The PDK used here is IHP SG13G2 with a modified .lib file: the timing, capacitance and power values were changed, while the .lef, .gds and wire RC files are unchanged. All results below are for the modified .lib, and differ from what the original PDK gives.

$ cat config.mk
export PLATFORM = ihp-sg13g2
export DESIGN_NAME = mul_err_sweeper_flat
export DESIGN_NICKNAME = d
export VERILOG_FILES = /design/src/rtl/mul_err_sweeper_if.sv /design/src/rtl/mul_err_sweeper.sv /design/src/flat_wrapper.sv
export SDC_FILE = /design/constraint.sdc
export NUM_CORES = 1
export LEC_CHECK = 0
export ABC_AREA = 1
export BUFFER_PORTS_ARGS = -buffer_cell sg13g2_buf_4
export CELL_PAD_IN_SITES_DETAIL_PLACEMENT = 1
export CELL_PAD_IN_SITES_GLOBAL_PLACEMENT = 1
export CORE_ASPECT_RATIO = 0.9
export CORE_MARGIN = 20
export CORE_UTILIZATION = 47
export DETAILED_ROUTE_END_ITERATION = 7
export GPL_TIMING_DRIVEN = 0
export LIB_FILES = /design/modified/sg13g2_stdcell_typ_1p20V_25C.lib
export MAX_ROUTING_LAYER = Metal4
export PLACE_DENSITY_LB_ADDON = 0.1
export SETUP_SLACK_MARGIN = 0.2
export SLEW_MARGIN = 20
export SYNTH_ARGS = -nofsm -noshare
export SYNTH_HDL_FRONTEND = slang
export SYNTH_SLANG_ARGS = --single-unit
$ cat constraint.sdc
create_clock -name clk -period 3.5 [get_ports clk]
set_clock_uncertainty 0.1 [all_clocks]
set_input_delay 0.35 -clock clk [delete_from_list [all_inputs] [get_ports clk]]
set_output_delay 0.35 -clock clk [all_outputs]
set_load 0.02 [all_outputs]
$ cat src/rtl/mul_err_sweeper_if.sv
// Operand/product bus between the error sweeper and a multiplier under test,
// plus the sweep handshake and the accumulated error metrics.
interface mul_err_sweeper_if #(
  parameter int unsigned WIDTH = 8,
  parameter int unsigned ED_W  = 40
);
  logic                 start;
  logic                 busy;
  logic                 done;
  logic [WIDTH-1:0]     mul_in1;
  logic [WIDTH-1:0]     mul_in2;
  logic [2*WIDTH-2:0]   mul_out;
  logic                 mul_ovf;
  logic [2*WIDTH:0]     err_count;
  logic [2*WIDTH-1:0]   max_ed;
  logic [ED_W-1:0]      sum_ed;
  logic                 first_err_valid;
  logic [WIDTH-1:0]     first_err_a;
  logic [WIDTH-1:0]     first_err_b;

  modport master (
    input  start, mul_out, mul_ovf,
    output busy, done, mul_in1, mul_in2, err_count, max_ed, sum_ed,
           first_err_valid, first_err_a, first_err_b
  );

  modport slave (
    output start, mul_out, mul_ovf,
    input  busy, done, mul_in1, mul_in2, err_count, max_ed, sum_ed,
           first_err_valid, first_err_a, first_err_b
  );
endinterface

$ cat src/rtl/mul_err_sweeper.sv
// Drives every operand pair into a multiplier under test and accumulates error
// metrics (count, max/sum of error distance, first failing pair) against A*B.
module mul_err_sweeper #(
  parameter int unsigned WIDTH = 8,
  parameter int unsigned LAT   = 0,
  parameter int unsigned ED_W  = 40
) (
  input  logic              clk,
  input  logic              rst,
  mul_err_sweeper_if.master io_bus
);
  localparam int unsigned PW = 2 * WIDTH;
  localparam int unsigned DW = $clog2(LAT + 3);
  // Drain covers the alignment pipe, the sample stage, the compare stage and accumulate.
  localparam logic [DW-1:0] DrainLast = DW'(LAT + 2);

  typedef enum logic [1:0] {StIdle, StDrive, StDrain, StDone} state_e;

  state_e        r_state, w_state_d;
  logic [PW-1:0] r_cnt, w_cnt_d;
  logic [DW-1:0] r_dcnt, w_dcnt_d;
  logic          w_clr;

  always_ff @(posedge clk) begin
    if (rst) begin
      r_state <= StIdle;
      r_cnt   <= '0;
      r_dcnt  <= '0;
    end else begin
      r_state <= w_state_d;
      r_cnt   <= w_cnt_d;
      r_dcnt  <= w_dcnt_d;
    end
  end

  always_comb begin
    w_state_d = r_state;
    w_cnt_d   = r_cnt;
    w_dcnt_d  = '0;
    w_clr     = 1'b0;
    case (r_state)
      StIdle: begin
        if (io_bus.start) begin
          w_state_d = StDrive;
          w_cnt_d   = '0;
          w_clr     = 1'b1;
        end
      end
      StDrive: begin
        // The counter wraps to 0 on the last pair, which also zeroes the operands.
        w_cnt_d = r_cnt + PW'(1);
        if (&r_cnt) w_state_d = StDrain;
      end
      StDrain: begin
        w_dcnt_d = r_dcnt + DW'(1);
        if (r_dcnt == DrainLast) w_state_d = StDone;
      end
      StDone:  w_state_d = StIdle;
      default: w_state_d = StIdle;
    endcase
  end

  assign io_bus.busy    = (r_state == StDrive) || (r_state == StDrain);
  assign io_bus.done    = (r_state == StDone);
  assign io_bus.mul_in1 = r_cnt[WIDTH-1:0];
  assign io_bus.mul_in2 = r_cnt[PW-1:WIDTH];

  logic          w_drv_v;
  logic          w_al_v;
  logic [PW-1:0] w_al_op;

  assign w_drv_v = (r_state == StDrive);

  if (LAT == 0) begin : g_direct
    assign w_al_v  = w_drv_v;
    assign w_al_op = r_cnt;
  end else begin : g_align
    logic [LAT-1:0] r_pv;
    logic [PW-1:0]  r_pop [LAT];

    always_ff @(posedge clk) begin
      if (rst) begin
        r_pv <= '0;
        for (int k = 0; k < LAT; k++) r_pop[k] <= '0;
      end else begin
        r_pv[0]  <= w_drv_v;
        r_pop[0] <= r_cnt;
        for (int k = 1; k < LAT; k++) begin
          r_pv[k]  <= r_pv[k-1];
          r_pop[k] <= r_pop[k-1];
        end
      end
    end

    assign w_al_v  = r_pv[LAT-1];
    assign w_al_op = r_pop[LAT-1];
  end

  logic          r_s_v;
  logic [PW-1:0] r_s_op;
  logic [PW-1:0] r_s_p;
  logic          r_c_v;
  logic          r_c_mis;
  logic [PW-1:0] r_c_ed;
  logic [PW-1:0] r_c_op;
  logic [PW-1:0] w_pex;
  logic [PW-1:0] w_ed;
  logic          w_mis;

  assign w_pex = PW'(r_s_op[WIDTH-1:0]) * PW'(r_s_op[PW-1:WIDTH]);
  assign w_mis = (w_pex != r_s_p);
  assign w_ed  = (w_pex >= r_s_p) ? (w_pex - r_s_p) : (r_s_p - w_pex);

  always_ff @(posedge clk) begin
    if (rst) begin
      r_s_v   <= 1'b0;
      r_s_op  <= '0;
      r_s_p   <= '0;
      r_c_v   <= 1'b0;
      r_c_mis <= 1'b0;
      r_c_ed  <= '0;
      r_c_op  <= '0;
    end else begin
      r_s_v   <= w_al_v;
      r_s_op  <= w_al_op;
      r_s_p   <= {io_bus.mul_ovf, io_bus.mul_out};
      r_c_v   <= r_s_v;
      r_c_mis <= w_mis;
      r_c_ed  <= w_ed;
      r_c_op  <= r_s_op;
    end
  end

  logic [PW:0]      r_err;
  logic [PW-1:0]    r_max;
  logic [ED_W-1:0]  r_sum;
  logic             r_fv;
  logic [WIDTH-1:0] r_fa;
  logic [WIDTH-1:0] r_fb;
  logic [ED_W:0]    w_sum_wide;

  assign w_sum_wide = {1'b0, r_sum} + (ED_W + 1)'(r_c_ed);

  always_ff @(posedge clk) begin
    if (rst || w_clr) begin
      r_err <= '0;
      r_max <= '0;
      r_sum <= '0;
      r_fv  <= 1'b0;
      r_fa  <= '0;
      r_fb  <= '0;
    end else if (r_c_v && r_c_mis) begin
      r_err <= r_err + (PW + 1)'(1);
      r_sum <= w_sum_wide[ED_W] ? '1 : w_sum_wide[ED_W-1:0];
      if (r_c_ed > r_max) r_max <= r_c_ed;
      if (!r_fv) begin
        r_fv <= 1'b1;
        r_fa <= r_c_op[WIDTH-1:0];
        r_fb <= r_c_op[PW-1:WIDTH];
      end
    end
  end

  assign io_bus.err_count       = r_err;
  assign io_bus.max_ed          = r_max;
  assign io_bus.sum_ed          = r_sum;
  assign io_bus.first_err_valid = r_fv;
  assign io_bus.first_err_a     = r_fa;
  assign io_bus.first_err_b     = r_fb;
endmodule

$ cat src/flat_wrapper.sv
// flat-port wrapper written by rule: the top's interface ports become plain ports
module mul_err_sweeper_flat 
#(
  parameter int unsigned WIDTH = 8,
  parameter int unsigned LAT   = 0,
  parameter int unsigned ED_W  = 40
)
  (clk, rst, io_bus_start, io_bus_mul_out, io_bus_mul_ovf, io_bus_busy, io_bus_done, io_bus_mul_in1, io_bus_mul_in2, io_bus_err_count, io_bus_max_ed, io_bus_sum_ed, io_bus_first_err_valid, io_bus_first_err_a, io_bus_first_err_b);
  mul_err_sweeper_if #(.WIDTH(WIDTH), .ED_W(ED_W)) io_bus_i ();
  input  logic clk;
  input  logic rst;
  input wire logic [$bits(io_bus_i.start)-1:0] io_bus_start;
  input wire logic [$bits(io_bus_i.mul_out)-1:0] io_bus_mul_out;
  input wire logic [$bits(io_bus_i.mul_ovf)-1:0] io_bus_mul_ovf;
  output wire logic [$bits(io_bus_i.busy)-1:0] io_bus_busy;
  output wire logic [$bits(io_bus_i.done)-1:0] io_bus_done;
  output wire logic [$bits(io_bus_i.mul_in1)-1:0] io_bus_mul_in1;
  output wire logic [$bits(io_bus_i.mul_in2)-1:0] io_bus_mul_in2;
  output wire logic [$bits(io_bus_i.err_count)-1:0] io_bus_err_count;
  output wire logic [$bits(io_bus_i.max_ed)-1:0] io_bus_max_ed;
  output wire logic [$bits(io_bus_i.sum_ed)-1:0] io_bus_sum_ed;
  output wire logic [$bits(io_bus_i.first_err_valid)-1:0] io_bus_first_err_valid;
  output wire logic [$bits(io_bus_i.first_err_a)-1:0] io_bus_first_err_a;
  output wire logic [$bits(io_bus_i.first_err_b)-1:0] io_bus_first_err_b;
  assign io_bus_i.start = io_bus_start;
  assign io_bus_i.mul_out = io_bus_mul_out;
  assign io_bus_i.mul_ovf = io_bus_mul_ovf;
  assign io_bus_busy = io_bus_i.busy;
  assign io_bus_done = io_bus_i.done;
  assign io_bus_mul_in1 = io_bus_i.mul_in1;
  assign io_bus_mul_in2 = io_bus_i.mul_in2;
  assign io_bus_err_count = io_bus_i.err_count;
  assign io_bus_max_ed = io_bus_i.max_ed;
  assign io_bus_sum_ed = io_bus_i.sum_ed;
  assign io_bus_first_err_valid = io_bus_i.first_err_valid;
  assign io_bus_first_err_a = io_bus_i.first_err_a;
  assign io_bus_first_err_b = io_bus_i.first_err_b;
  mul_err_sweeper #(.WIDTH(WIDTH), .LAT(LAT), .ED_W(ED_W)) u_core (.clk(clk), .rst(rst), .io_bus(io_bus_i));
endmodule
$ cat ihp-sg13g2_excerpts/config.mk
# From ihp-sg13g2/config.mk (excerpt)
# A value set with ?= is a default, which the design's own settings replace.
export DONT_USE_CELLS += \
sg13g2_lgcp_1 \
sg13g2_sighold \
sg13g2_slgcp_1 \
sg13g2_dfrbp_2
export IO_PLACER_V ?= Metal2
export IO_PLACER_H ?= Metal3
export MIN_ROUTING_LAYER    ?= Metal2
export MAX_ROUTING_LAYER    ?= Metal5
$ cat ihp-sg13g2_excerpts/tech.lef
# From ihp-sg13g2/lef/sg13g2_tech.lef (excerpt)
LAYER Metal1
  TYPE ROUTING ;
  DIRECTION HORIZONTAL ;
  PITCH 0.42 ;
  WIDTH 0.16 ;
END Metal1
LAYER Metal2
  TYPE ROUTING ;
  DIRECTION VERTICAL ;
  PITCH 0.48 ;
  WIDTH 0.20 ;
END Metal2
LAYER Metal3
  TYPE ROUTING ;
  DIRECTION HORIZONTAL ;
  PITCH 0.42 ;
  WIDTH 0.20 ;
END Metal3
LAYER Metal4
  TYPE ROUTING ;
  DIRECTION VERTICAL ;
  PITCH 0.48 ;
  WIDTH 0.20 ;
END Metal4
LAYER Metal5
  TYPE ROUTING ;
  DIRECTION HORIZONTAL ;
  PITCH 0.42 ;
  WIDTH 0.20 ;
END Metal5
# From ihp-sg13g2/lef/sg13g2_stdcell.lef (excerpt)
SITE CoreSite
  CLASS CORE ;
  SIZE 0.48 BY 3.78 ;
END CoreSite
$ cat ihp-sg13g2_excerpts/setRC.tcl
# From ihp-sg13g2/setRC.tcl (excerpt)
# kohm/um and pF/um, for estimates until the routed wires are extracted.
set_layer_rc -layer Metal2 -resistance 2.53519E-03 -capacitance 1.69121E-04
set_layer_rc -layer Metal3 -resistance 1.54329E-03 -capacitance 1.82832E-04
set_layer_rc -layer Metal4 -resistance 6.31424E-04 -capacitance 1.66454E-04
set_layer_rc -layer Metal5 -resistance 6.84051E-04 -capacitance 8.57431E-05
set_wire_rc -signal -resistance 2.07259E-03 -capacitance 1.73072E-04
set_wire_rc -clock -resistance 2.48603E-03 -capacitance 1.44812E-04
$ cat ihp-sg13g2_excerpts/modified/cells.lib
/* modified .lib (not the original values) */
/* Excerpt of the modified library that the flow read. It holds, for a selection of cell families,
   the type with the most instances after synthesis of the first run. It also covers part of the
   worst setup path after synthesis of the first run. Delay tables are given for some arcs of that
   path, cut to the rows and columns near its slews and loads. Further tables are examples, with
   their first few index points only. Other cells, attributes and tables are omitted. */
/* /design/modified/sg13g2_stdcell_typ_1p20V_25C.lib (modified) */
library (sg13g2_stdcell_typ_1p20V_25C) {
  delay_model : table_lookup;
  capacitive_load_unit (1,pf);
  leakage_power_unit : "1pW";
  time_unit : "1ns";
  voltage_unit : "1V";
  input_threshold_pct_fall : 50;
  input_threshold_pct_rise : 50;
  nom_voltage : 1.2;
  output_threshold_pct_fall : 50;
  output_threshold_pct_rise : 50;
  slew_lower_threshold_pct_fall : 20;
  slew_lower_threshold_pct_rise : 20;
  slew_upper_threshold_pct_fall : 80;
  slew_upper_threshold_pct_rise : 80;
  power_lut_template (POWER_7x7ds1) {
    variable_1 : input_transition_time;
    variable_2 : total_output_net_capacitance;
  }
  lu_table_template (TIMING_DELAY_7x7ds1) {
    variable_1 : input_net_transition;
    variable_2 : total_output_net_capacitance;
  }
  power_lut_template (passive_POWER_7x1ds1) {
    variable_1 : input_transition_time;
  }
  cell (sg13g2_a21oi_1) {
    area : 9.072;
    cell_leakage_power : 77.8444;
    pin (Y) {
      direction : "output";
      function : "!((A1*A2)+B1)";
    }
    pin (A1) {
      direction : "input";
      capacitance : 0.00204947;
    }
    pin (A2) {
      direction : "input";
      capacitance : 0.00207365;
    }
    pin (B1) {
      direction : "input";
      capacitance : 0.00195724;
    }
  }
  cell (sg13g2_a21oi_2) {
    area : 14.5152;
    pin (Y) {
      direction : "output";
      function : "!((A1*A2)+B1)";
      timing () {
        related_pin : "A1";
        timing_sense : negative_unate;
        timing_type : combinational;
        cell_rise (TIMING_DELAY_7x7ds1) {
          index_1 ("0.0186, 0.0966, 0.174");
          index_2 ("0.001, 0.0468");
          values ( \
            "0.0610456, 0.255284", \
            "0.096236, 0.301577", \
            "0.114743, 0.34037" \
          );
        }
      }
    }
    pin (A1) {
      direction : "input";
      capacitance : 0.00395287;
    }
    pin (A2) {
      direction : "input";
      capacitance : 0.00413459;
    }
    pin (B1) {
      direction : "input";
      capacitance : 0.00383527;
    }
  }
  cell (sg13g2_and2_1) {
    area : 9.072;
    cell_leakage_power : 101.831;
    pin (X) {
      direction : "output";
      function : "(A*B)";
      timing () {
        related_pin : "A";
        timing_sense : positive_unate;
        timing_type : combinational;
        cell_rise (TIMING_DELAY_7x7ds1) {
          index_1 ("0.0186, 0.0966");
          index_2 ("0.001, 0.0234, 0.039");
          values ( \
            "0.0742532, 0.151292, 0.200239", \
            "0.110306, 0.188434, 0.237297" \
          );
        }
      }
    }
    pin (A) {
      direction : "input";
      capacitance : 0.00185607;
    }
    pin (B) {
      direction : "input";
      capacitance : 0.00185137;
    }
  }
  cell (sg13g2_buf_1) {
    area : 7.2576;
    cell_leakage_power : 129.071;
    pin (X) {
      direction : "output";
      function : "A";
    }
    pin (A) {
      direction : "input";
      capacitance : 0.00199178;
    }
  }
  cell (sg13g2_buf_16) {
    area : 45.36;
    pin (X) {
      direction : "output";
      function : "A";
      timing () {
        related_pin : "A";
        timing_sense : positive_unate;
        timing_type : combinational;
        cell_fall (TIMING_DELAY_7x7ds1) {
          index_1 ("0.0966, 0.174");
          index_2 ("0.001, 0.3744");
          values ( \
            "0.147231, 0.246795", \
            "0.183377, 0.285943" \
          );
        }
      }
    }
    pin (A) {
      direction : "input";
      capacitance : 0.0150039;
    }
  }
  cell (sg13g2_dfrbpq_1) {
    area : 48.9888;
    cell_leakage_power : 479.885;
    pin (Q) {
      direction : "output";
      function : "IQ";
      timing () {
        related_pin : "CLK";
        timing_sense : non_unate;
        timing_type : rising_edge;
        cell_rise (TIMING_DELAY_7x7ds1) {
          index_1 ("0.0186, 0.0966, 0.174");
          index_2 ("0.0234, 0.039, 0.0648");
          values ( \
            "0.183891, 0.219844, 0.279496", \
            "0.215553, 0.251601, 0.310956", \
            "0.236757, 0.272797, 0.332143" \
          );
        }
      }
    }
    pin (CLK) {
      direction : "input";
      capacitance : 0.00204956;
      internal_power () {
        rise_power (passive_POWER_7x1ds1) {
          index_1 ("0.0186, 0.0966, 0.174");
          values ( \
            "0.0135876, 0.0131124, 0.0131449" \
          );
        }
      }
    }
    pin (D) {
      direction : "input";
      capacitance : 0.00105052;
    }
    pin (RESET_B) {
      direction : "input";
      capacitance : 0.00376413;
    }
    ff (IQ,IQN) {
      clear : "RESET_B'";
      clocked_on : "CLK";
      next_state : "D";
    }
  }
  cell (sg13g2_inv_1) {
    area : 5.4432;
    cell_leakage_power : 65.5233;
    pin (Y) {
      direction : "output";
      function : "!(A)";
    }
    pin (A) {
      direction : "input";
      capacitance : 0.00197854;
    }
  }
  cell (sg13g2_inv_4) {
    area : 10.8864;
    pin (Y) {
      direction : "output";
      function : "!(A)";
      timing () {
        related_pin : "A";
        timing_sense : negative_unate;
        timing_type : combinational;
        cell_rise (TIMING_DELAY_7x7ds1) {
          index_1 ("0.0186, 0.0966, 0.174");
          index_2 ("0.001, 0.0936");
          values ( \
            "0.0210546, 0.106356", \
            "0.0391432, 0.159798", \
            "0.0478433, 0.202028" \
          );
        }
      }
    }
    pin (A) {
      direction : "input";
      capacitance : 0.00774256;
    }
  }
  cell (sg13g2_nand2_1) {
    area : 7.2576;
    cell_leakage_power : 76.3709;
    pin (Y) {
      direction : "output";
      function : "!(A*B)";
      timing () {
        related_pin : "A";
        timing_sense : negative_unate;
        timing_type : combinational;
        cell_fall (TIMING_DELAY_7x7ds1) {
          index_1 ("0.0966, 0.174");
          index_2 ("0.001, 0.0234, 0.039");
          values ( \
            "0.0550484, 0.172223, 0.239384", \
            "0.0684036, 0.209246, 0.280998" \
          );
        }
      }
      internal_power () {
        related_pin : "B";
        rise_power (POWER_7x7ds1) {
          index_1 ("0.0186, 0.0966");
          index_2 ("0.001, 0.0234, 0.039");
          values ( \
            "0.0020716, 0.00222829, 0.00220208", \
            "0.00190959, 0.00208372, 0.00208924" \
          );
        }
      }
    }
    pin (A) {
      direction : "input";
      capacitance : 0.00294365;
    }
    pin (B) {
      direction : "input";
      capacitance : 0.00303768;
    }
  }
  cell (sg13g2_nor2_1) {
    area : 7.2576;
    cell_leakage_power : 68.8265;
    pin (Y) {
      direction : "output";
      function : "!(A+B)";
    }
    pin (A) {
      direction : "input";
      capacitance : 0.00203726;
    }
    pin (B) {
      direction : "input";
      capacitance : 0.00195577;
    }
  }
  cell (sg13g2_nor2_2) {
    area : 10.8864;
    pin (Y) {
      direction : "output";
      function : "!(A+B)";
      timing () {
        related_pin : "B";
        timing_sense : negative_unate;
        timing_type : combinational;
        cell_rise (TIMING_DELAY_7x7ds1) {
          index_1 ("0.0186, 0.0966, 0.174");
          index_2 ("0.001, 0.0234");
          values ( \
            "0.0456595, 0.145996", \
            "0.0758298, 0.195866", \
            "0.0913546, 0.237571" \
          );
        }
      }
    }
    pin (A) {
      direction : "input";
      capacitance : 0.00388822;
    }
    pin (B) {
      direction : "input";
      capacitance : 0.00375489;
    }
  }
  cell (sg13g2_o21ai_1) {
    area : 9.072;
    cell_leakage_power : 105.111;
    pin (Y) {
      direction : "output";
      function : "!((A1+A2)*B1)";
      timing () {
        related_pin : "A1";
        timing_sense : negative_unate;
        timing_type : combinational;
        cell_rise (TIMING_DELAY_7x7ds1) {
          index_1 ("0.0186, 0.0966");
          index_2 ("0.001, 0.0234");
          values ( \
            "0.0741941, 0.248226", \
            "0.105837, 0.284196" \
          );
        }
      }
    }
    pin (A1) {
      direction : "input";
      capacitance : 0.00340527;
    }
    pin (A2) {
      direction : "input";
      capacitance : 0.00337401;
    }
    pin (B1) {
      direction : "input";
      capacitance : 0.00324173;
    }
  }
  cell (sg13g2_or2_1) {
    area : 9.072;
    cell_leakage_power : 141.321;
    pin (X) {
      direction : "output";
      function : "(A+B)";
      timing () {
        related_pin : "A";
        timing_sense : positive_unate;
        timing_type : combinational;
        cell_rise (TIMING_DELAY_7x7ds1) {
          index_1 ("0.0186, 0.0966");
          index_2 ("0.001, 0.0234");
          values ( \
            "0.072713, 0.15782", \
            "0.120654, 0.206436" \
          );
        }
      }
    }
    pin (A) {
      direction : "input";
      capacitance : 0.00165406;
    }
    pin (B) {
      direction : "input";
      capacitance : 0.00153907;
    }
  }
  cell (sg13g2_tiehi) {
    area : 7.2576;
    cell_leakage_power : 55.7435;
    pin (L_HI) {
      direction : "output";
      function : "1";
    }
  }
  cell (sg13g2_xnor2_1) {
    area : 14.5152;
    cell_leakage_power : 163.604;
    pin (Y) {
      direction : "output";
      function : "!(A^B)";
      timing () {
        related_pin : "A";
        timing_sense : non_unate;
        timing_type : combinational;
        cell_rise (TIMING_DELAY_7x7ds1) {
          index_1 ("0.0186, 0.0966");
          index_2 ("0.001, 0.0234, 0.039");
          values ( \
            "0.0435169, 0.149132, 0.221078", \
            "0.0655502, 0.174866, 0.247103" \
          );
        }
      }
      internal_power () {
        related_pin : "B";
        rise_power (POWER_7x7ds1) {
          index_1 ("0.0186, 0.0966, 0.174");
          index_2 ("0.001, 0.0234, 0.039");
          values ( \
            "0.0146366, 0.0145757, 0.0142437", \
            "0.0140161, 0.0143062, 0.0142357", \
            "0.0140264, 0.0143319, 0.0142307" \
          );
        }
      }
    }
    pin (A) {
      direction : "input";
      capacitance : 0.00466609;
    }
    pin (B) {
      direction : "input";
      capacitance : 0.0042233;
    }
  }
}
The following results are with the modified .lib, not the original.
Word-level counts from Yosys, hierarchy flattened
Cells that the tools add are included.

Flip-flop bits (word level): 177. Output and inout port bits: 108.

Add/subtract/negate cells: 6. $mul: 1. Order comparisons: 2. Equal/unequal tests: 8. Mux-type cells: 10. Bitwise operators: 2. Reductions and logical operators: 11.

Operators by type and width (count): $add A40 B16 Y41 (1); $mux W40 (1); $mux W16 (2); $pmux W16 S2 (1); $sub A16 B16 Y16 (2); $add A17 B1 Y17 const B (1); $add A16 B1 Y16 const B (1); $ge A16 B16 Y1 (1); $gt A16 B16 Y1 (1); $mul A8 B8 Y16 (1); $ne A16 B16 Y1 (1); $reduce_and A16 Y1 (1); $pmux W2 S4 (1); $eq A2 B2 Y1 const B (3); $mux W2 (3); $reduce_and A2 Y1 (3); $ne A2 B2 Y1 const B (2); $reduce_and A3 Y1 (1); $add A2 B1 Y2 const B (1); $eq A2 B1 Y1 const B (1); $logic_not A2 Y1 (1); $logic_or A1 B1 Y1 (2); $mux W1 (2); $ne A2 B1 Y1 const B (1); other kinds (4) (5).

Depth between registers and ports, before layout
Gate-level depths: netlist of the first run.

Depth after elaboration: 3. Depth in mapped cells: 39. Mapped depth without buffers: 38.

Worst setup path before layout of the first run
No wires, ideal clock.

Kind: register to register. Start: register u_core.r_sum[0], in the netlist u_core.io_bus.sum_ed[0]. End: register u_core.r_sum[25], in the netlist u_core.io_bus.sum_ed[25]. Data arrival time: 2935 ps. Path slack: 370 ps. Cell stages (with the launch flop): 34. Period minus slack after synthesis: 3130 ps. Path through: dfrbpq_1 > nand2_2 > o21ai_1 > nand2_1 > o21ai_1 > inv_2 > a21oi_2 > o21ai_1 > a21oi_2 > nand2_2 > nand3_1 > nand3_1 > nand2_2 > nand2_2 > nand3_1 > nand2_2 > o21ai_1 > nand2_2 > nand2_2 > nand2_2 > nand2_2 > nand2_2 > inv_4 > nand3_1 > nor2b_2 > nand3_1 > nor3_2 > nand2_2 > nor2_2 > nand2_2 > buf_16 > nand2_2 > nand2_2 > inv_2.

Longest elaborated chain between the ends: 2.

RTL lines: start, declared (line mul_err_sweeper.sv:136) `logic [ED_W-1:0] r_sum;`; start signal, assigned (line mul_err_sweeper.sv:154) `r_sum <= w_sum_wide[ED_W] ? '1 : w_sum_wide[ED_W-1:0];`; $add A40 B16 Y41 (line mul_err_sweeper.sv:142) `assign w_sum_wide = {1'b0, r_sum} + (ED_W + 1)'(r_c_ed);`; $mux W40 (line mul_err_sweeper.sv:154).

Every way passes these cells. A chain may end at the register's enable or synchronous reset.

Final worst setup path of the first run
Start: register u_core.r_sum[1], in the netlist u_core.io_bus.sum_ed[1]. End: register u_core.r_sum[4], in the netlist u_core.io_bus.sum_ed[4].

The elaborated chain is that of the path after synthesis.

Cells and area after synthesis of the first run, for the excerpt's cell types
Instances and area: nand2_1 (count 294, total area 2133.7 um2); inv_1 (count 237, total area 1290.0 um2); dfrbpq_1 (count 177, total area 8671.0 um2); o21ai_1 (count 119, total area 1079.6 um2); nor2_1 (count 119, total area 863.7 um2); xnor2_1 (count 93, total area 1349.9 um2); a21oi_1 (count 60, total area 544.3 um2); and2_1 (count 44, total area 399.2 um2); buf_1 (count 31, total area 225.0 um2); nor2_2 (count 6, total area 65.3 um2); a21oi_2 (count 4, total area 58.1 um2); or2_1 (count 3, total area 27.2 um2); inv_4 (count 2, total area 21.8 um2); buf_16 (count 1, total area 45.4 um2); tiehi (count 1, total area 7.3 um2); other types (20) (count 465, total area 5116.5 um2); all cells (count 1656, total area 21897.9 um2).

Cell delays on the worst setup path before layout of the first run
No wires, ideal clock.

Kind: register to register. Clock arrival at the launching flip-flop: 0.0000 ns.

Arcs: dfrbpq_1 (arc CLK -> Q, edge in and out rise -> rise, slew at the input 0.0000 ns, fanout 3, load capacitance 0.0309 pF, arc delay 0.1936 ns, output arrival 0.1936 ns); nand2_2 (arc B -> Y, edge in and out rise -> fall, slew at the input 0.1105 ns, fanout 2, load capacitance 0.0080 pF, arc delay 0.0807 ns, output arrival 0.2743 ns); o21ai_1 (arc A1 -> Y, edge in and out fall -> rise, slew at the input 0.0475 ns, fanout 2, load capacitance 0.0072 pF, arc delay 0.1347 ns, output arrival 0.4090 ns); nand2_1 (arc A -> Y, edge in and out rise -> fall, slew at the input 0.1223 ns, fanout 1, load capacitance 0.0032 pF, arc delay 0.0715 ns, output arrival 0.4805 ns); o21ai_1 (arc B1 -> Y, edge in and out fall -> rise, slew at the input 0.0513 ns, fanout 2, load capacitance 0.0082 pF, arc delay 0.0709 ns, output arrival 0.5514 ns); inv_2 (arc A -> Y, edge in and out rise -> fall, slew at the input 0.1330 ns, fanout 1, load capacitance 0.0040 pF, arc delay 0.0561 ns, output arrival 0.6075 ns); a21oi_2 (arc A1 -> Y, edge in and out fall -> rise, slew at the input 0.0388 ns, fanout 2, load capacitance 0.0078 pF, arc delay 0.0994 ns, output arrival 0.7070 ns); o21ai_1 (arc A2 -> Y, edge in and out rise -> fall, slew at the input 0.0921 ns, fanout 2, load capacitance 0.0082 pF, arc delay 0.1056 ns, output arrival 0.8126 ns); a21oi_2 (arc A1 -> Y, edge in and out fall -> rise, slew at the input 0.0766 ns, fanout 3, load capacitance 0.0120 pF, arc delay 0.1361 ns, output arrival 0.9486 ns); nand2_2 (arc A -> Y, edge in and out rise -> fall, slew at the input 0.1160 ns, fanout 1, load capacitance 0.0029 pF, arc delay 0.0592 ns, output arrival 1.0078 ns); nand3_1 (arc A -> Y, edge in and out fall -> rise, slew at the input 0.0408 ns, fanout 2, load capacitance 0.0060 pF, arc delay 0.0496 ns, output arrival 1.0574 ns); nand3_1 (arc A -> Y, edge in and out rise -> fall, slew at the input 0.0534 ns, fanout 1, load capacitance 0.0056 pF, arc delay 0.0878 ns, output arrival 1.1452 ns); [10 not listed]; inv_4 (arc A -> Y, edge in and out fall -> rise, slew at the input 0.0631 ns, fanout 4, load capacitance 0.0119 pF, arc delay 0.0438 ns, output arrival 1.8359 ns); nand3_1 (arc A -> Y, edge in and out rise -> fall, slew at the input 0.0349 ns, fanout 2, load capacitance 0.0079 pF, arc delay 0.0956 ns, output arrival 1.9315 ns); nor2b_2 (arc A -> Y, edge in and out fall -> rise, slew at the input 0.1101 ns, fanout 2, load capacitance 0.0060 pF, arc delay 0.1028 ns, output arrival 2.0342 ns); nand3_1 (arc A -> Y, edge in and out rise -> fall, slew at the input 0.0865 ns, fanout 2, load capacitance 0.0068 pF, arc delay 0.1082 ns, output arrival 2.1424 ns); nor3_2 (arc C -> Y, edge in and out fall -> rise, slew at the input 0.0933 ns, fanout 3, load capacitance 0.0111 pF, arc delay 0.1698 ns, output arrival 2.3121 ns); nand2_2 (arc A -> Y, edge in and out rise -> fall, slew at the input 0.1685 ns, fanout 2, load capacitance 0.0066 pF, arc delay 0.0801 ns, output arrival 2.3923 ns); nor2_2 (arc B -> Y, edge in and out fall -> rise, slew at the input 0.0592 ns, fanout 3, load capacitance 0.0121 pF, arc delay 0.1160 ns, output arrival 2.5083 ns); nand2_2 (arc A -> Y, edge in and out rise -> fall, slew at the input 0.1076 ns, fanout 8, load capacitance 0.0351 pF, arc delay 0.1488 ns, output arrival 2.6571 ns); buf_16 (arc A -> X, edge in and out fall -> fall, slew at the input 0.1280 ns, fanout 10, load capacitance 0.0561 pF, arc delay 0.1768 ns, output arrival 2.8338 ns); nand2_2 (arc A -> Y, edge in and out fall -> rise, slew at the input 0.0445 ns, fanout 1, load capacitance 0.0058 pF, arc delay 0.0358 ns, output arrival 2.8696 ns); nand2_2 (arc A -> Y, edge in and out rise -> fall, slew at the input 0.0354 ns, fanout 1, load capacitance 0.0038 pF, arc delay 0.0404 ns, output arrival 2.9099 ns); inv_2 (arc A -> Y, edge in and out fall -> rise, slew at the input 0.0295 ns, fanout 1, load capacitance 0.0010 pF, arc delay 0.0254 ns, output arrival 2.9353 ns).

Data arrival time: 2.9353 ns. Required time: 3.3053 ns. Path slack: 0.3700 ns.

The following results are with the modified .lib, not the original.
==> results of run 1 <==
-- power by group through the flow --
stage / Sequential, mW / Clock (mW) / Combinational (mW)
final: 3.45 / 2.59 / 0.494
after floorplan: 3.49 / 0 / 0.255
after global placement: 3.49 / 0 / 0.382
after detailed placement: 3.49 / 0 / 0.414
after global routing: 3.45 / 2.69 / 0.534
after CTS: 3.45 / 2.55 / 0.442
-- what timing repair did --
| item | CTS | global route |
|---|---|---|
| pin swaps | 49 | 61 |
| endpoints found under the hold margin | 17 | 0 |
| gates resized for setup | 128 | 153 |
| hold buffers | 17 | 0 |
| setup buffers | 195 | 64 |
| setup endpoints to repair | 58 | 70 |
-- cells in the final DEF (no fill, tap or decap), types with 17 or more instances in the layout --
cell type	instances
a21o_1	23
a21oi_1	54
and2_1	44
buf_1	253
buf_16	33
buf_2	58
buf_4	131
buf_8	80
dfrbpq_1	171
dlygate4sd3_1	17
inv_1	207
inv_2	45
nand2_1	254
nand2_2	97
nand2b_1	104
nand3_1	87
nor2_1	97
nor2_2	28
nor2b_1	18
o21ai_1	119
tiehi	177
xnor2_1	93
xor2_1	71
-- routing by layer --
metal   global-route usage  share of wire  up-vias
Metal3               0.185           0.38      929
Metal4              0.0199           0.10        0
Metal5                   -              0        -
Metal2               0.351           0.52     6840
Metal1                   -              -     6453
-- critical path: cells and delay by family, from the launching register on --
family                 cells  cell delay [ns]
flip-flops                 1             0.18
buffers and inverters     31             3.56
AND/OR/NAND/NOR            4             0.50
XOR/XNOR                   1             0.09
AO/OA/AOI/OAI              3             0.40
-- synth_stat cells --
cell type  count  area, um2
o21ai_1      119       1080
inv_1        237       1290
xnor2_1       93       1350
buf_2          4       36.3
buf_8         14        330
nor2_2         6       65.3
inv_4          2       21.8
nor2_1       119        864
nor3_2         2       32.7
dfrbpq_1     177       8670
inv_2         19        138
buf_1         31        225
xor2_1        71       1030
a221oi_1       3       43.5
a21oi_2        4       58.1
tiehi          1       7.26
or2_1          3       27.2
nand3_1       87        789
buf_4          8        116
a21o_1        23        292
nor2b_2        4       50.8
and3_1         2       25.4
a22oi_1        2       21.7
nand4_1       16        174
a21oi_1       60        544
nand2b_1     105        953
nand3b_1       2       25.4
or3_1          1       12.7
and2_1        44        399
buf_16         1       45.4
nor2b_1       21        191
nor3_1        15        136
nor4_1         9       98.0
nand2_2       57        621
nand2_1      294       2130
-- how the worst max path moves through the flow --
stage	startpoint	slack, ns	cells after the start	endpoint
global route	u_core.io_bus.sum_ed[1]	-1.69	39	u_core.io_bus.sum_ed[4]
floorplan	u_core.io_bus.sum_ed[0]	0.37	33	u_core.io_bus.sum_ed[25]
finish	u_core.io_bus.sum_ed[1]	-1.41	39	u_core.io_bus.sum_ed[4]
detailed placement	u_core.r_s_op[11]	-1.21	34	u_core.r_c_ed[3]
CTS	u_core.r_s_op[14]	-0.28	32	u_core.r_c_ed[2]
global placement	u_core.r_s_op[6]	-0.41	27	u_core.r_c_ed[3]
-- registers in the layout, summed over array words and instances (netlist names), 2 cells and up --
name                       cells
u_core.io_bus.first_err_b      8
u_core.r_c_op                 16
u_core.r_s_op                 16
u_core.io_bus.err_count       17
u_core.io_bus.first_err_a      8
u_core.r_dcnt                  2
u_core.io_bus.max_ed          16
u_core.r_state                 2
u_core.r_cnt                  16
u_core.io_bus.sum_ed          40
u_core.r_c_ed                 16
u_core.r_s_p                  16
-- area by class of cell --
cell class,count,share of cell area
tie cells,177,0.0418
inverters,258,0.0496
flip-flops and latches,177,0.282
clock buffers,64,0.0534
plain buffers,58,0.0271
repair buffers,450,0.177
multi-input cells,1162,0.368
-- logic make-up (layout without fill, tap and decap cells) --
family,count (synthesis),in the layout
other,1,177
xor gates and xnor gates,164,164
and+or+nand+nor,787,787
AOI/OAI and AO/OA,211,211
buffers and inverters,316,830
DFF,177,177
-- per-stage QoR --
stage / power, mW / util
2_1_floorplan: 3.75 / -
3_3_place_gp: 3.87 / 0.550
3_5_place_dp: 3.91 / 0.557
4_1_cts: 6.44 / 0.650
5_1_grt: 6.67 / 0.676
6_report: 6.54 / 0.676
==> flow_summary_export.csv, run 1 <==
group,metric,value,unit
worst_setup_path,crit_path_frequent_cell,"buf_1",
pwr,p_leak,863,nW
logic_synthesis,synthMuxAreaShare,0,
placed_design,post-place-ws,-1.21,ns
worst_setup_path,r2r-end,"u_core.io_bus.sum_ed[4]",
floorplan,die_w,268,um
pwr,p_int,5.53,mW
logic_synthesis,yosysSeqAreaShare,0.396,
route,drt-initial-drc-count,1217,
sta,hold_ws,0.129,ns
clocking,cts_buffers,49,
sta,fmax,0.204,GHz
placed_design,finalWeightedCongestion,0.629,
pwr,p_sw,1.01,mW
sta,final_hold_viol_count,0,
grt,grt_max_degree,17,
route,wl_per_cell,33.0,um
worst_setup_path,cpMaxStageDelayCell,"dfrbpq_2",
route,wirelength,77300,um
sta,drv_fanout,1,
run_status,status,"finished with violations",
floorplan,nWellTaps,0,
clocking,cts_root_buffer,"buf_8",
grt,grt_pass1_wl,99800,um
worst_setup_path,slowest_delay,0.18,ns
placed_design,dp_hpwl,42100,um
min_path,hold_depth,4,
min_path,hp-class,"input pin to flop",
pwr,ir_worst_vdd,6580,uV
sta,worst_slew_pin_slew,0.543,ns
sta,rsz0062_at_grt,"true",
cells_and_area,synthToLayoutAreaGrowth,40.4,%
pwr,sw_frac_of_total,0.154,
logic_synthesis,synthCells,1656,
sta,maxSlewViolCount,0,
worst_setup_path,worstPathMaxFanout,3,
route,firstDrtPassIters,5,
placed_design,placed_area,0.0254,mm2
cells_and_area,fillers,3155,
worst_setup_path,path_class,"flop to flop",
logic_synthesis,synth_simple_gate_area_frac,0.301,
grt,antenna_found_initial,0,
worst_setup_path,crit_arrival,5.30,ns
logic_synthesis,ys_types,35,
route,viasPerCell,6.06,
grt,grt-ovfl-total,0,
clocking,clkSinkCount,177,
floorplan,die-area,0.0655,mm2
pwr,clkPwrFrac,0.396,
logic_synthesis,ys_ff_latch,177,
logic_synthesis,syn-cell-area,0.0219,mm2
route,ant_nets,0,
sta,fin_ws,-1.41,ns
pwr,p_per_area,213,mW/mm2
placed_design,dp_cells,2006,
logic_synthesis,syn_area_per_cell,13.2,um2
logic_synthesis,synth_comb_area_leader,"simple AND/OR/NAND/NOR gates",
cells_and_area,drive_gt1_frac,0.217,
cells_and_area,multi_input_area,0.0113,mm2
grt,grt.total_usage,0.185,
floorplan,io_pins,127,
logic_synthesis,ys_warn_count,1,
sta,relSlewSlack,0.783,
pwr,power_frac_comb,0.076,
sta,period_share,1.40,
run_status,violations,"fanout limit, setup timing",
cells_and_area,regArea,0.00868,mm2
sta,finalSetupViolations,56,
cells_and_area,fin_area,0.0307,mm2
route,dr_wl_metal4,8100,um
worst_setup_path,end_kind,"flop",
sta,fin_setup_tns,-52.08,ns
floorplan,fp.dieH,245,um
clocking,tritoncts,"done",
route,vias,14222,
floorplan,core_area,0.0455,mm2
route,drc,0,
cells_and_area,instances_no_fill,2346,
worst_setup_path,rr_worst_depth,39,
route,wl_metal2,40200,um
worst_setup_path,reg2reg_slack,-1.41,ns
worst_setup_path,cp.required,3.89,ns
worst_setup_path,crit_path_start_kind,"flop",
cells_and_area,diodes,0,
worst_setup_path,r2r_start,"u_core.io_bus.sum_ed[1]",
route,metal3WireLength,29000,um
min_path,hp-start,"io_bus_start",
grt,first_global_vias,13486,
floorplan,initial_core_util,0.481,
clocking,htreeDepth,5,
clocking,cts_buffer_depth,3,
floorplan,core.rowCount,53,
pwr,pwr-share-seq,0.528,
clocking,clk_pin_slew,0.05,ns
logic_synthesis,synth-xor-area-share,0.109,
logic_synthesis,synth_compound_area_frac,0.0931,
sta,period_minus_slack,4.91,ns
min_path,min_to,"u_core.r_cnt[7]",
placed_design,io_buffer_count,126,
clocking,insertion_delay,0.58,ns
job,maxCapViolCount,0,
cells_and_area,nNetsFinal,2352,
(Power assumes the default switching activity.)
==> run 2: changes to the inputs <==
--- a/config.mk
+++ b/config.mk
@@ -7,6 +7,7 @@
 export LEC_CHECK = 0
 export ABC_AREA = 1
 export BUFFER_PORTS_ARGS = -buffer_cell sg13g2_buf_4
+export CAP_MARGIN = 20
 export CELL_PAD_IN_SITES_DETAIL_PLACEMENT = 1
 export CELL_PAD_IN_SITES_GLOBAL_PLACEMENT = 1
 export CORE_ASPECT_RATIO = 0.9
==> constraint.sdc (replaced) <==
create_clock -name clk -period 5.45 [get_ports clk]
set_clock_uncertainty 0.1 [all_clocks]
set_input_delay 0.545 -clock clk [delete_from_list [all_inputs] [get_ports clk]]
set_output_delay 0.545 -clock clk [all_outputs]
set_load 0.02 [all_outputs]
The following results are with the modified .lib, not the original.
==> run 2 against run 1 <==
  * The run ends with fanout limit unresolved
  * Total power is 37% lower
  * Die area unchanged
  * Flip-flop and latch count is the same
  * Hold slack got worse by 0.066 ns
  * Worst setup slack better by 2.2 ns
  * Utilization shrank 8.2 points
  * Global-route usage shrank 4.0 points
  * Register-to-register slack better by 2.2 ns
  * Final cell count is 12% lower
  * Clock power shrank 37%
  * Maximum frequency increased by 4.4%
==> flow_summary_export.csv, run 2 (synthesis results as in run 1) <==
group,metric,value,unit
route,viasPerCell,5.34,
clocking,clkSinkCount,177,
sta,maxSlewViolCount,0,
cells_and_area,nNetsFinal,2076,
clocking,tritoncts,"done",
worst_setup_path,critPathTopFamily,"simple AND/OR/NAND/NOR gates",
grt,antenna_found_initial,0,
cells_and_area,final_common_cell,"nand2_1",
grt,metal4_usage,0.00338,
worst_setup_path,crit_arrival,5.02,ns
job,maxCapViolCount,0,
sta,relSlewSlack,0.781,
sta,fmax,0.213,GHz
run_status,violations,"fanout limit",
clocking,htreeDepth,5,
floorplan,die_w,268,um
placed_design,dp_hpwl,42100,um
grt,grt.total_usage,0.145,
clocking,cts_buffer_depth,3,
clocking,post-cts-setup-buffers,0,
grt,metal2_usage,0.263,
placed_design,finalWeightedCongestion,0.629,
floorplan,core_area,0.0455,mm2
floorplan,die-area,0.0655,mm2
worst_setup_path,cpMaxStageDelayCell,"buf_1",
pwr,ir_worst_vdd,8780,uV
floorplan,core.rowCount,53,
route,wl_per_cell,25.0,um
route,wirelength,51800,um
placed_design,io_buffer_count,126,
route,ant_nets,0,
floorplan,io_pins,127,
worst_setup_path,path_class,"flop to flop",
floorplan,nWellTaps,0,
cells_and_area,final_core_util,0.593,
worst_setup_path,slowest_delay,0.32,ns
cells_and_area,synthToLayoutAreaGrowth,23.3,%
cells_and_area,drive_gt1_frac,0.151,
worst_setup_path,crit_path_frequent_cell,"nand2_2",
sta,fin_setup_tns,0,ns
sta,final_hold_viol_count,0,
grt,grt_use_metal3,0.163,
worst_setup_path,crit_path_start_kind,"flop",
min_path,hp-class,"input pin to flop",
sta,drv_fanout,1,
placed_design,dp_cells,2006,
worst_setup_path,cp_num_buf_inv,5,
worst_setup_path,reg2reg_slack,0.74,ns
worst_setup_path,cp.depth,30,
route,firstDrtPassIters,4,
cells_and_area,regArea,0.00867,mm2
sta,period_share,0.863,
worst_setup_path,cp.required,5.76,ns
cells_and_area,diodes,0,
pwr,p_per_area,152,mW/mm2
grt,grt_max_degree,17,
worst_setup_path,end_kind,"flop",
pwr,design_power_total,4.10,mW
pwr,p_leak,1060,nW
grt,grt_pass1_wl,79700,um
worst_setup_path,r2r_start,"u_core.r_s_op[13]",
sta,rsz0062_at_grt,"false",
cells_and_area,instances_no_fill,2070,
grt,busiest_layer,"Metal2",
route,vias,11050,
route,metal3WireLength,22200,um
clocking,cts_hold_buffers,0,
clocking,ctsResizeCount,0,
clocking,cts_root_buffer,"buf_8",
clocking,clk_pin_slew,0.04,ns
route,wl_metal2,28000,um
sta,period_minus_slack,4.71,ns
route,drc,0,
worst_setup_path,worstPathMaxFanout,8,
route,drt-initial-drc-count,581,
clocking,insertion_delay,0.56,ns
floorplan,initial_core_util,0.481,
worst_setup_path,r2r-end,"u_core.r_c_ed[2]",
worst_setup_path,crit_end,"u_core.r_c_ed[2]",
clocking,cts_buffers,49,
sta,finalSetupViolations,0,
cells_and_area,largest_register_ffs,40,
cells_and_area,multi_input_area,0.0110,mm2
route,dr_wl_metal4,1510,um
cells_and_area,fillers,3298,
worst_setup_path,startpoint,"u_core.r_s_op[13]",
floorplan,fp.dieH,245,um
cells_and_area,most-common-layout-cells,"nand2_1, inv_1, dfrbpq_1, tiehi, buf_4",
run_status,status,"finished with violations",
worst_setup_path,rr_worst_depth,30,
sta,worst_slew_pin_slew,0.550,ns
grt,grt-ovfl-total,0,
grt,first_global_vias,11714,
## run 2: routing by layer
| layer | part of all wire | vias up |
|---|---|---|
| Metal5 | 0 | - |
| Metal4 | 0.029 | 0 |
| Metal3 | 0.43 | 203 |
| Metal2 | 0.54 | 4944 |
| Metal1 | - | 5903 |
## run 2: stage by stage
step | instance area [um2] | hold WS (ns) | setup WS (ns)
finish | 27000 | 0.0628 | 0.745
global route | 27000 | 0.00400 | 0.259
CTS | 27000 | 0.0253 | 0.668
detailed placement | 25400 | 0.127 | 0.744
global placement | 25000 | 0.125 | 1.54
floorplan | 23200 | 0.120 | 2.32
## run 2: how the worst min path moves through the flow
stage | from | end | cells after the start | slack, ns
after floorplan | u_core.r_s_v | u_core.r_c_v | 1 | 0.12
after global placement | u_core.r_s_v | u_core.r_c_v | 1 | 0.13
after detailed placement | u_core.r_s_v | u_core.r_c_v | 1 | 0.13
after CTS | io_bus_mul_out[2] | u_core.r_s_p[2] | 2 | 0.03
after global routing | io_bus_mul_out[2] | u_core.r_s_p[2] | 2 | 0.004
final | io_bus_mul_out[2] | u_core.r_s_p[2] | 2 | 0.06
## run 2: layout make-up
| cell class | count | share of cell area |
|---|---|---|
| Multi-Input combinational cell | 1162 | 0.408 |
| Sequential cell | 177 | 0.321 |
| Timing Repair Buffer | 174 | 0.0807 |
| Clock buffer | 64 | 0.0608 |
| Inverter | 258 | 0.0537 |
| Tie cell | 177 | 0.0476 |
| Buffer | 58 | 0.0279 |
## run 2: report_power, final
| group | switching, mW | total (mW) | internal [mW] |
|---|---|---|---|
| Sequential | 0.0149 | 2.21 | 2.20 |
| Combinational | 0.151 | 0.269 | 0.117 |
| Clock | 0.402 | 1.62 | 1.21 |
## run 2: worst reg2reg max path: cells and delay by family (launching register included)
kind	cells	stage delay, ns
AOI/OAI and AO/OA	3	0.42
xor gates and xnor gates	7	0.89
buffers and inverters	5	0.91
DFF	1	0.17
and+or+nand+nor	15	2.09
==> run 3: changes to the inputs <==
--- a/config.mk
+++ b/config.mk
@@ -10,9 +10,9 @@
 export CAP_MARGIN = 20
 export CELL_PAD_IN_SITES_DETAIL_PLACEMENT = 1
 export CELL_PAD_IN_SITES_GLOBAL_PLACEMENT = 1
-export CORE_ASPECT_RATIO = 0.9
 export CORE_MARGIN = 20
 export CORE_UTILIZATION = 47
+export CTS_BUF_LIST = sg13g2_buf_2
 export DETAILED_ROUTE_END_ITERATION = 7
 export GPL_TIMING_DRIVEN = 0
 export LIB_FILES = /design/modified/sg13g2_stdcell_typ_1p20V_25C.lib
The following results are with the modified .lib, not the original.
==> run 3 against run 2 <==
  * The flow still finishes with violations (fanout limit)
  * Critical path depth is 1 higher
  * Register-to-register slack improved by 0.15 ns
  * Total power fell by 26%
  * Worst setup slack gained 0.15 ns
  * Combinational power about the same
  * Flip-flop and latch count did not move
  * Global-route usage is 0.64 points lower
  * Final cell count increased by 0.87%
  * Largest cell class unchanged
  * Largest power group unchanged
  * Highest routed layer unchanged
==> flow_summary_export.csv, run 3 (synthesis results as in run 1) <==
group,metric,value,unit
pwr,p_per_area,116,mW/mm2
placed_design,placed_area,0.0254,mm2
worst_setup_path,reg2reg_slack,0.90,ns
sta,maxSlewViolCount,0,
run_status,violations,"fanout limit",
worst_setup_path,r2r-end,"u_core.r_c_ed[12]",
worst_setup_path,path_class,"flop to flop",
sta,drv_fanout,1,
sta,finalSetupViolations,0,
sta,period_share,0.835,
sta,fmax,0.220,GHz
floorplan,core_area,0.0456,mm2
route,wl_metal2,28300,um
cells_and_area,final_common_cell,"nand2_1",
floorplan,die_w,256,um
pwr,p_leak,1070,nW
clocking,cts_root_buffer,"buf_2",
clocking,ctsResizeCount,0,
min_path,hp-start,"u_core.r_s_v",
worst_setup_path,crit_arrival,5.01,ns
placed_design,io_buffer_count,126,
min_path,hold_depth,1,
sta,relSlewSlack,0.806,
grt,grt_max_degree,17,
floorplan,fp.dieH,256,um
worst_setup_path,r2r_start,"u_core.r_s_op[3]",
cells_and_area,fin_area,0.0262,mm2
grt,antenna_found_initial,1,
worst_setup_path,end_kind,"flop",
clocking,cts_buffers,49,
worst_setup_path,rr_worst_depth,31,
cells_and_area,largest_register_ffs,40,
cells_and_area,fillers,3374,
route,ant_nets,0,
clocking,clkSinkCount,177,
sta,fin_setup_tns,0,ns
route,drt-initial-drc-count,472,
route,routed.top_layer,"Metal4",
worst_setup_path,slowest_delay,0.32,ns
route,dr_wl_metal4,1910,um
pwr,design_power_total,3.05,mW
floorplan,io_pins,127,
clocking,clk_pin_slew,0.12,ns
run_status,status,"finished with violations",
clocking,tritoncts,"done",
worst_setup_path,crit_path_start_kind,"flop",
sta,rsz0062_at_grt,"false",
cells_and_area,synthToLayoutAreaGrowth,19.7,%
sta,final_hold_viol_count,0,
route,vias,11002,
job,maxCapViolCount,0,
route,drc,0,
worst_setup_path,worstPathMaxFanout,8,
cells_and_area,most-common-layout-cells,"nand2_1, inv_1, dfrbpq_1, tiehi, buf_4",
route,firstDrtPassIters,4,
clocking,insertion_delay,0.70,ns
grt,first_global_vias,11390,
floorplan,nWellTaps,0,
route,wl_per_cell,23.7,um
grt,grt-ovfl-total,0,
clocking,htreeDepth,5,
min_path,min_to,"u_core.r_c_v",
cells_and_area,nNetsFinal,2093,
placed_design,dp_hpwl,40800,um
grt,grt_pass1_wl,77000,um
cells_and_area,drive_gt1_frac,0.149,
floorplan,die-area,0.0655,mm2
worst_setup_path,cp.required,5.91,ns
floorplan,core.rowCount,56,
sta,period_minus_slack,4.55,ns
placed_design,finalWeightedCongestion,0.628,
clocking,cts_buffer_depth,3,
worst_setup_path,cpMaxStageDelayCell,"buf_1",
floorplan,initial_core_util,0.480,
pwr,ir_worst_vdd,2410,uV
sta,worst_slew_pin_slew,0.485,ns
route,wirelength,49500,um
route,metal3WireLength,19300,um
grt,grt.total_usage,0.139,
route,viasPerCell,5.27,
min_path,hp-class,"flop to flop",
## run 3: cell count changes in the layout (fill, tap and decap cells not counted), sizes merged
cell         previous run  this run
antennanp               0         1
dlygate4sd3             0        17
## run 3: cell type report
class                           count  area (um2)  share of cell area
Buffer                             58         753              0.0287
Clock buffer                       64         581              0.0221
Sequential cell                   177        8670               0.331
Timing Repair Buffer              191        2450              0.0936
Inverter                          258        1450              0.0553
Multi-Input combinational cell   1162       11000               0.420
Antenna cell                        1        5.44            0.000208
Tie cell                          177        1280              0.0490
## run 3: how the worst max path moves through the flow
stage,startpoint,to,slack (ns),cells past startpoint
4_1_cts,u_core.r_s_op[3],u_core.r_c_ed[12],0.92,34
3_5_place_dp,u_core.r_s_op[3],u_core.r_c_ed[12],1.01,34
3_3_place_gp,u_core.r_s_op[14],u_core.r_c_ed[12],1.79,30
5_1_grt,u_core.r_s_op[3],u_core.r_c_ed[12],0.49,34
6_report,u_core.r_s_op[3],u_core.r_c_ed[12],0.90,31
2_1_floorplan,u_core.io_bus.sum_ed[0],u_core.io_bus.sum_ed[25],2.32,33
## run 3: report_power, final
part	internal [mW]	switching [mW]	total (mW)
registers	2.17	0.0144	2.18
logic	0.126	0.145	0.271
clock network	0.300	0.291	0.591
## run 3: what timing repair did
item,in CTS,in global routing
setup buffers,0,0
hold buffers,16,1
endpoints found under the hold margin,16,2
setup endpoints to repair,0,0
## run 3: stage by stage
stage	hold WS [ns]	util	cells	worst slack, ns
after detailed placement	0.143	0.556	2006	1.01
after global routing	0.0998	0.575	2088	0.487
after CTS	0.0590	0.574	2086	0.916
after floorplan	0.120	-	1832	2.32
final	0.148	0.575	2088	0.898
after global placement	0.142	0.548	1958	1.79
## run 3: per-layer routing
metal | up-vias | global-route usage
Metal1 | 5918 | -
Metal2 | 4858 | 0.269
Metal3 | 226 | 0.142
Metal4 | 0 | 0.00427
Metal5 | - | -
## run 3: worst max-delay path: cells and delay by family (launching register included)
| kind | cells | cell delay, ns |
|---|---|---|
| AO/OA/AOI/OAI | 1 | 0.18 |
| flip-flops | 1 | 0.18 |
| AND/OR/NAND/NOR | 16 | 2.01 |
| buffers and inverters | 6 | 1.04 |
| XOR/XNOR | 8 | 0.92 |
